[config.mk]
export PLATFORM = ihp-sg13g2
export DESIGN_NAME = rsa_job_arbiter
export DESIGN_NICKNAME = d
export VERILOG_FILES = /design/src/rtl/rsa_pkg.sv /design/src/rtl/rr_arbiter2.sv /design/src/rtl/rsa_job_arbiter.sv
export SDC_FILE = /design/constraint.sdc
export NUM_CORES = 1
export LEC_CHECK = 0
export ABC_AREA = 1
export CAP_MARGIN = 20
export CORE_MARGIN = 20
export CORE_UTILIZATION = 50
export CTS_CLUSTER_SIZE = 7
export DETAILED_ROUTE_END_ITERATION = 8
export DONT_BUFFER_PORTS = 1
export PLACE_DENSITY = 0.67
export SYNTH_ARGS = -nofsm -noshare
export SYNTH_HDL_FRONTEND = slang
export SYNTH_SLANG_ARGS = --single-unit
[constraint.sdc]
create_clock -name clk -period 1.51 [get_ports clk]
set_clock_uncertainty 0.1 [all_clocks]
set_input_delay 0.302 -clock clk [delete_from_list [all_inputs] [get_ports clk]]
set_output_delay 0.302 -clock clk [all_outputs]
set_load 0.02 [all_outputs]
[src/rtl/rsa_pkg.sv]
// rtl/rsa_pkg.sv - shared constants, types and helpers for the RSA job arbiter
//
// Contents: RSA_WIDTH (default operand width), rsa_state_t (arbiter FSM states),
//           req_idx_t (requester index), idx_to_mask (index -> one-hot ack mask).
package rsa_pkg;

    localparam int RSA_WIDTH = 6;

    typedef enum logic [1:0] {
        ST_IDLE  = 2'd0,
        ST_ISSUE = 2'd1,
        ST_WAIT  = 2'd2,
        ST_RESP  = 2'd3
    } rsa_state_t;

    // Two requesters, so a single bit names one of them.
    typedef logic req_idx_t;

    function automatic logic [1:0] idx_to_mask(input req_idx_t idx);
        return idx ? 2'b10 : 2'b01;
    endfunction

endpackage

[src/rtl/rr_arbiter2.sv]
// rtl/rr_arbiter2.sv - two-way round-robin grant selection
//
// Ports: req[1:0]    request bits from requesters 0 and 1
//        last_grant  requester granted most recently
//        grant_valid at least one request is present
//        grant       chosen requester (meaningful only with grant_valid)
module rr_arbiter2
    import rsa_pkg::*;
(
    input  logic [1:0] req,
    input  req_idx_t   last_grant,
    output logic       grant_valid,
    output req_idx_t   grant
);

    always_comb begin
        grant_valid = |req;
        grant       = last_grant;
        case (req)
            2'b01:   grant = 1'b0;
            2'b10:   grant = 1'b1;
            // On a tie the requester that was not served last goes next.
            2'b11:   grant = ~last_grant;
            default: grant = last_grant;
        endcase
    end

endmodule

[src/rtl/rsa_job_arbiter.sv]
// rtl/rsa_job_arbiter.sv - two-port round-robin job front end for a shared modexp engine
//
// Ports: clk, rst           single clock, synchronous active-high reset
//        req[1:0]           job request per requester
//        n_in, b_in, c_in   per-requester N/B/C, slice i belongs to requester i
//        ack[1:0]           one-cycle completion pulse to the served requester
//        result, err        job outcome, valid while ack is nonzero, held otherwise
//        eng_start          one-cycle start pulse to the engine
//        eng_n/eng_b/eng_c  latched operands, stable through ISSUE and WAIT
//        eng_done           engine completion pulse (only honoured in WAIT)
//        eng_result         engine result, valid with eng_done
// Optional build: define RSA_ARB_TIMEOUT_EN to add a WAIT watchdog of
// TIMEOUT_CYCLES cycles that finishes the job with err=1 and result=0.
module rsa_job_arbiter
    import rsa_pkg::*;
#(
    parameter int WIDTH          = RSA_WIDTH,
    parameter int TIMEOUT_CYCLES = 64
) (
    input  logic               clk,
    input  logic               rst,
    input  logic [1:0]         req,
    input  logic [2*WIDTH-1:0] n_in,
    input  logic [2*WIDTH-1:0] b_in,
    input  logic [2*WIDTH-1:0] c_in,
    output logic [1:0]         ack,
    output logic [WIDTH-1:0]   result,
    output logic               err,
    output logic               eng_start,
    output logic [WIDTH-1:0]   eng_n,
    output logic [WIDTH-1:0]   eng_b,
    output logic [WIDTH-1:0]   eng_c,
    input  logic               eng_done,
    input  logic [WIDTH-1:0]   eng_result
);

    rsa_state_t state;
    req_idx_t   last_grant;   // also identifies the job in flight
    logic       grant_valid;
    req_idx_t   grant_idx;

    rr_arbiter2 u_rr (
        .req         (req),
        .last_grant  (last_grant),
        .grant_valid (grant_valid),
        .grant       (grant_idx)
    );

`ifdef RSA_ARB_TIMEOUT_EN
    localparam int TMO_W = (TIMEOUT_CYCLES > 1) ? $clog2(TIMEOUT_CYCLES) : 1;

    logic [TMO_W-1:0] wait_cnt;
    logic             err_q;

    assign err = err_q;
`else
    // Watchdog compiled out; TIMEOUT_CYCLES has no effect in this build.
    if (TIMEOUT_CYCLES < 1) begin : g_timeout_unused
    end

    assign err = 1'b0;
`endif

    always_ff @(posedge clk) begin
        if (rst) begin
            state      <= ST_IDLE;
            last_grant <= 1'b1;   // port 0 wins the first tie after reset
            ack        <= '0;
            eng_start  <= 1'b0;
            result     <= '0;
            eng_n      <= '0;
            eng_b      <= '0;
            eng_c      <= '0;
`ifdef RSA_ARB_TIMEOUT_EN
            wait_cnt   <= '0;
            err_q      <= 1'b0;
`endif
        end else begin
            ack       <= '0;
            eng_start <= 1'b0;
            case (state)
                ST_IDLE: begin
                    if (grant_valid) begin
                        last_grant <= grant_idx;
                        eng_n      <= grant_idx ? n_in[2*WIDTH-1:WIDTH] : n_in[WIDTH-1:0];
                        eng_b      <= grant_idx ? b_in[2*WIDTH-1:WIDTH] : b_in[WIDTH-1:0];
                        eng_c      <= grant_idx ? c_in[2*WIDTH-1:WIDTH] : c_in[WIDTH-1:0];
                        eng_start  <= 1'b1;
                        state      <= ST_ISSUE;
                    end
                end
                ST_ISSUE: begin
`ifdef RSA_ARB_TIMEOUT_EN
                    wait_cnt <= '0;
`endif
                    state <= ST_WAIT;
                end
                ST_WAIT: begin
                    if (eng_done) begin
                        result <= eng_result;
                        ack    <= idx_to_mask(last_grant);
`ifdef RSA_ARB_TIMEOUT_EN
                        err_q  <= 1'b0;
`endif
                        state  <= ST_RESP;
                    end
`ifdef RSA_ARB_TIMEOUT_EN
                    // wait_cnt counts completed WAIT cycles; this is the last allowed one.
                    else if (wait_cnt == TMO_W'(TIMEOUT_CYCLES - 1)) begin
                        result <= '0;
                        err_q  <= 1'b1;
                        ack    <= idx_to_mask(last_grant);
                        state  <= ST_RESP;
                    end else begin
                        wait_cnt <= wait_cnt + 1'b1;
                    end
`endif
                end
                ST_RESP: begin
                    state <= ST_IDLE;
                end
                default: begin
                    state <= ST_IDLE;
                end
            endcase
        end
    end

endmodule
==> reports/metrics.yaml, run 1 <==
critical_path:
  critPathKind: "reg -> reg"
  start_kind: "flop"
  crit_path_max_fanout: 7
  crit_chain: "nor2_2 -> nand2_2 -> buf_1 -> buf_1 -> a21oi_1 -> nor2b_1"
  worst-path-buf-inv: 2
  path_common_cell: "buf_1"
  endpoint_kind: "flop"
  worstPathArrival_ns: 1.08
  r2r_start: "state[1]$_SDFFE_PP0P_"
  cpMaxStageDelayCell: "dfrbpq_1"
  critPathTopFamily: "simple AND/OR/NAND/NOR gates"
  reg2reg_to: "eng_c[3]$_SDFFE_PP0P_"
  slowest_delay_ns: 0.20
  r2r_cells: 6
  reg2reg_slack_ns: 0.42
  cp_data_required_time_ns: 1.51
  crit_start: "state[1]$_SDFFE_PP0P_"
route:
  vias: 1269
  drt_iter0_markers: 56
  drc: 0
  drt_wl_total_um: 5960
  drtPass1Iterations: 4
  vias_per_cell: 5.06
  wl_per_cell_um: 23.8
  ant_nets: 0
place:
  io_buffers: 0
  hpwlAfterDp_um: 5000
  place_ws_ns: 0.330
  gp_congestion: 0.555
  place_inst: 240
die:
  die-area_mm2: 0.0139
  fp.dieH_um: 118
  ioPinCount: 75
  core_mm2: 0.00555
  initial_utilization_pct: 54.7
  die_width_um: 118
  rows: 19
  num_tap_cells: 0
synthesis:
  yosys.area.top_type_share_pct: 48.4
  synthDistinctLibCells: 19
  synth_common_cells: "dfrbpq_1 (30), nand2_1 (30), a21oi_1 (27), inv_1 (27)"
  syn-cell-area_mm2: 0.00304
  synth_area_leaders: "dfrbpq_1 (48%), a21oi_1 (8.1%), nor2b_2 (7.5%), nand2_1 (7.2%), nand3_1 (5.7%)"
  synth-compound-area-share_pct: 9.86
  synth_comb_area_leader: "simple AND/OR/NAND/NOR gates"
  synth_seq_area_share_pct: 48.4
  ys_ff_latch: 30
  synth-main-ff-cell: "dfrbpq_1"
  yosys.area.top_type: "dfrbpq_1"
  yosys_warnings: 1
  syn_area_per_cell_um2: 14.5
  synthSimpleGateAreaFrac_pct: 31.9
  synthCells: 210
  synth-xor-area-share_pct: 0
  muxShareOfSynthArea_pct: 0
global_routing:
  antenna_found_initial: 0
  grt_pass1_vias: 1385
  grt_overflow_total: 0
  grt_max_degree: 26
  grt_pass1_wl_um: 9060
  grt_use_total_pct: 6.20
power:
  p_int_w: 0.00155
  clockPowerShare_pct: 20.3
  p_per_area_mw_per_mm2: 589
  combPwrFrac_pct: 15.2
  vdd_ir_drop_max_uv: 11100
  seqPwrFrac_pct: 64.5
  p_leak_nw: 150
  p_switching_w: 0.000434
  switching_share_pct: 21.8
clock_tree:
  cts_sinks: 30
  root_buffer: "buf_4"
  cts_resized: 0
  cts_htree_levels: 3
  hold_buffers: 0
  clk_latency_ns: 0.21
  cts_tree: "done"
  cts_made_buffers: 9
  cts.path.max_buffers: 2
  post_cts.repair.setup_buffers: 0
  clk_pin_slew_ns: 0.04
sta:
  drv_fanout: 0
  fmax_ghz: 0.921
  setup_viol: 0
  maxSlewHeadroom_pct: 90.1
  hold_viol: 0
  fin_ws_ns: 0.424
  period_share_pct: 71.9
  setup_tns_ns: 0
  drv_slew: 0
  tightest_slew_ns: 0.248
  period_needed_ns: 1.09
  rsz0062_at_grt: "no"
hold_path:
  hold_depth: 1
  hp-start: "rst"
  hold_path.class: "in -> reg"
  min_to: "state[0]$_SDFFE_PP0P_"
layout:
  drive_gt1_share_pct: 18.3
  syn_to_final_growth_pct: 11.2
  antennaDiodeCount: 0
  stdcell_count: 251
  nets: 298
outcome:
  run_status: "finished clean"
job:
  maxCapViolations: 0
power groups by stage:
| stage | Clock, W | Combinational [W] | Sequential [W] |
|---|---|---|---|
| 3_5_place_dp | 0 | 0.000302 | 0.00130 |
| 4_1_cts | 0.000417 | 0.000303 | 0.00129 |
| 5_1_grt | 0.000448 | 0.000342 | 0.00129 |
| 3_3_place_gp | 0 | 0.000292 | 0.00130 |
| 2_1_floorplan | 0 | 0.000263 | 0.00128 |
| 6_report | 0.000403 | 0.000302 | 0.00128 |
routing by layer:
layer / vias to the layer above / global-route usage (%) / wire length [um]
Metal1: 724 / - / -
Metal2: 541 / 15.7 / 3360
Metal3: 4 / 9.81 / 2580
Metal4: 0 / 0 / 28
Metal5: - / 0 / 0
registers in the layout (all words and copies together), names as in the netlist:
register and cells:
eng_start 1, result 6, last_grant 1, eng_b 6, state 2, eng_c 6, ack 2, eng_n 6
how the worst max path moves through the flow:
| stage | slack [ns] | cells past startpoint | to |
|---|---|---|---|
| finish | 0.42 | 6 | eng_c[3]$_SDFFE_PP0P_ |
| global placement | 0.35 | 7 | eng_b[5]$_SDFFE_PP0P_ |
| floorplan | 0.49 | 7 | eng_b[5]$_SDFFE_PP0P_ |
| CTS | 0.41 | 6 | eng_b[3]$_SDFFE_PP0P_ |
| detailed placement | 0.33 | 7 | eng_c[3]$_SDFFE_PP0P_ |
| global route | 0.32 | 6 | eng_b[3]$_SDFFE_PP0P_ |
layout make-up:
type / instances / area (um2)
Timing Repair Buffer: 13 / 98.0
Sequential cell: 30 / 1470
Multi-Input combinational cell: 136 / 1270
Fill cell: 306 / 2180
Inverter: 30 / 172
Tie cell: 31 / 225
Clock inverter: 2 / 10.9
Clock buffer: 9 / 131
worst reg2reg max path: stages, from the launching register on:
cell and delay (ns):
dfrbpq_1 0.20, nor2_2 0.08, nand2_2 0.11, buf_1 0.15
buf_1 0.14, a21oi_1 0.09, nor2b_1 0.10
layout by cell type, fill, tap and decap left out, types with 11 or more instances in the layout:
cell	n
inv_1	29
nand2_1	30
nand2_2	13
nor2b_1	19
nor2b_2	18
nand3_1	19
a21oi_1	27
dfrbpq_1	30
buf_1	11
tiehi	30
through the flow:
step / power, W / util, % / hold slack, ns / cell area (um2)
2_1_floorplan: 0.00154 / - / 0.191 / 3250
3_3_place_gp: 0.00159 / 58.3 / 0.210 / 3230
3_5_place_dp: 0.00160 / 58.3 / 0.213 / 3230
4_1_cts: 0.00201 / 60.8 / 0.0521 / 3370
5_1_grt: 0.00208 / 60.8 / 0.0415 / 3370
6_report: 0.00199 / 60.8 / 0.0433 / 3370
kinds of logic (layout without fill, tap and decap cells):
| family | count (synthesis) | in the layout |
|---|---|---|
| other | 2 | 31 |
| AO/OA/AOI/OAI | 33 | 33 |
| flip-flops | 30 | 30 |
| AND/OR/NAND/NOR | 103 | 103 |
| buffers and inverters | 42 | 54 |
No activity file was read; power rests on OpenSTA's default activity.
==> run 2, diff against run 1 <==
- ABC_AREA: 1 -> 0
- PLACE_DENSITY: 0.67 -> 0.68
- clock period: 1.51 -> 1.13 ns (I/O delays scaled with it)
==> run 2 against run 1 <==
  * Maximum frequency rose by 2.4%
  * Wire length is 2.0% lower
  * Register-to-register slack worse by 0.35 ns
  * Final cell count shrank 20%
  * Critical path depth down 1
  * Worst setup slack worse by 0.35 ns
  * Core utilization grew 1.2 points
  * Area after synthesis shrank 12%
  * Critical endpoint is now eng_n[2]$_SDFFE_PP0P_
  * Sequential cell count stayed put
  * Clock-buffer cell count did not move
  * Die area is 8.3% lower
  * Global-route usage rose by 0.27 points
==> reports/metrics.yaml, run 2 <==
die:
  die_width_um: 113
  num_tap_cells: 0
  fp.dieH_um: 113
  ioPinCount: 75
  rows: 18
  initial_utilization_pct: 53.9
  core_mm2: 0.00493
  die-area_mm2: 0.0128
critical_path:
  cp_data_required_time_ns: 1.12
  start_kind: "flop"
  critPathKind: "reg -> reg"
  r2r_cells: 5
  crit_chain: "nor2_2 -> buf_1 -> or3_1 -> o21ai_1 -> a21oi_1"
  cpMaxStageDelayCell: "dfrbpq_1"
  slowest_delay_ns: 0.22
  reg2reg_to: "eng_n[2]$_SDFFE_PP0P_"
  crit_start: "last_grant$_SDFFE_PP1P_"
  endpoint_kind: "flop"
  crit_path_max_fanout: 8
  r2r_start: "last_grant$_SDFFE_PP1P_"
  reg2reg_slack_ns: 0.07
  worstPathArrival_ns: 1.05
route:
  drt_iter0_markers: 63
  ant_nets: 0
  drc: 0
  vias_per_cell: 5.80
  drtPass1Iterations: 4
  wl_per_cell_um: 29.1
  drt_wl_total_um: 5840
  vias: 1166
layout:
  nets: 248
  layout_commonest_cell: "o21ai_1"
  drive_gt1_share_pct: 10.4
  area.sequential_mm2: 0.00147
  final_cell_area_mm2: 0.00306
  fillCellCount: 270
  multi_input_area_mm2: 0.00104
  antennaDiodeCount: 0
  syn_to_final_growth_pct: 15.0
  fin_util_pct: 62.0
  layout_common_cells: "o21ai_1 (36), dfrbpq_1 (30), tiehi (30)"
synthesis:
  synth_seq_area_share_pct: 55.3
  yosysMostFrequentCell: "o21ai_1"
  synth_common_cells: "o21ai_1 (36), dfrbpq_1 (30), a21oi_1 (25)"
  syn-cell-area_mm2: 0.00266
  synth-main-ff-cell: "dfrbpq_1"
  syn_area_per_cell_um2: 17.2
  ys_ff_latch: 30
  yosys.area.top_type: "dfrbpq_1"
  yosys.area.top_type_share_pct: 55.3
  synthCells: 155
  synth_area_leaders: "dfrbpq_1 (55%), o21ai_1 (12%), or3_1 (8.6%), a21oi_1 (8.5%), nand2_1 (4.1%)"
  synthDistinctLibCells: 22
  yosys_warnings: 1
hold_path:
  hold_path.class: "in -> reg"
  hp-start: "eng_result[0]"
  hold_depth: 2
  min_to: "result[0]$_SDFFE_PP0P_"
power:
  vdd_ir_drop_max_uv: 7980
  p_per_area_mw_per_mm2: 888
  p_leak_nw: 129
global_routing:
  antenna_found_initial: 0
  grt_overflow_total: 0
  grt_max_degree: 11
  grt_use_total_pct: 6.47
  grt_pass1_wl_um: 8460
  grt_pass1_vias: 1168
sta:
  setup_tns_ns: 0
  drv_slew: 0
  maxSlewHeadroom_pct: 88.7
  rsz0062_at_grt: "no"
  period_needed_ns: 1.06
  holdWs_ns: 0.0204
  drv_fanout: 0
  tightest_slew_ns: 0.284
  setup_viol: 0
  hold_viol: 0
  fmax_ghz: 0.943
  period_share_pct: 93.8
place:
  gp_congestion: 0.560
  place_area_mm2: 0.00289
  hpwlAfterDp_um: 4720
  io_buffers: 0
clock_tree:
  root_buffer: "buf_4"
  cts_sinks: 30
  cts_made_buffers: 9
  post_cts.repair.setup_buffers: 0
  clk_pin_slew_ns: 0.04
  cts_tree: "done"
  clk_latency_ns: 0.22
  cts.path.max_buffers: 2
  cts_htree_levels: 3
outcome:
  run_status: "finished clean"
job:
  maxCapViolations: 0
run 2: cell count changes after synthesis, sizes merged, moves of 2 or more:
| cell | change |
|---|---|
| nor2b | -36 |
| nor2 | +5 |
| a21oi | -2 |
| or3 | +18 |
| nand2 | -28 |
| nand3 | -18 |
| o21ai | +30 |
| inv | -29 |
run 2: final cells by class:
type | instances | area share (%)
Clock buffer | 9 | 4.27
Clock inverter | 2 | 0.356
Inverter | 1 | 0.178
Multi-Input combinational cell | 109 | 33.9
Sequential cell | 30 | 48.0
Tie cell | 31 | 7.35
Timing Repair Buffer | 19 | 5.93
run 2: critical path, delay by kind of cell (launching register included):
kind,cells,cell delay (ns)
flip-flops,1,0.22
AND/OR/NAND/NOR,2,0.26
buffers and inverters,1,0.19
AO/OA/AOI/OAI,2,0.16
run 2: per-stage QoR:
stage / worst slack (ns) / std cells / total power [W]
5_1_grt: 0.00523 / 201 / 0.00285
3_3_place_gp: 0.126 / 188 / 0.00216
2_1_floorplan: 0.130 / 184 / 0.00207
6_report: 0.0699 / 201 / 0.00272
4_1_cts: 0.0411 / 200 / 0.00274
3_5_place_dp: 0.0688 / 188 / 0.00218
run 2: how the worst max path moves through the flow:
stage          cells past startpoint                     to  slack (ns)
2_1_floorplan                      6  eng_b[4]$_SDFFE_PP0P_        0.13
3_3_place_gp                       5  eng_b[5]$_SDFFE_PP0P_        0.13
3_5_place_dp                       5  eng_n[2]$_SDFFE_PP0P_        0.07
4_1_cts                            5  eng_n[2]$_SDFFE_PP0P_        0.04
5_1_grt                            6  eng_n[2]$_SDFFE_PP0P_       0.005
6_report                           5  eng_n[2]$_SDFFE_PP0P_        0.07
run 2: repair_timing:
action / CTS / global route
gates resized for setup: 0 / 3
hold buffers: 1 / 0
endpoints found under the hold margin: 10 / 0
endpoints found under the setup margin: 0 / 9
run 2: where the power goes:
part | internal (W) | switching (W) | total, W
clock | 0.000296 | 0.000245 | 0.000541
sequential | 0.00164 | 0.000154 | 0.00179
combinational | 0.000161 | 0.000219 | 0.000380
run 2: metal layers:
layer,routed length (um),part of all wire [%],vias to the layer above,global-route usage (%)
Metal4,158,2.7,0,0
Metal3,2680,46,22,10.3
Metal1,-,-,625,-
Metal2,3010,51,519,16.3
Metal5,0,0,-,0
run 2: cells by family (layout without fill, tap and decap cells):
kind of cell              count (synthesis)  after routing  synth area share, %
xor gates and xnor gates                  1              1                0.546
other                                     2             31                0.546
AOI/OAI and AO/OA                        61             61                 20.8
and+or+nand+nor                          47             47                 17.4
DFF                                      30             30                 55.3
buffers and inverters                    14             31                 5.46
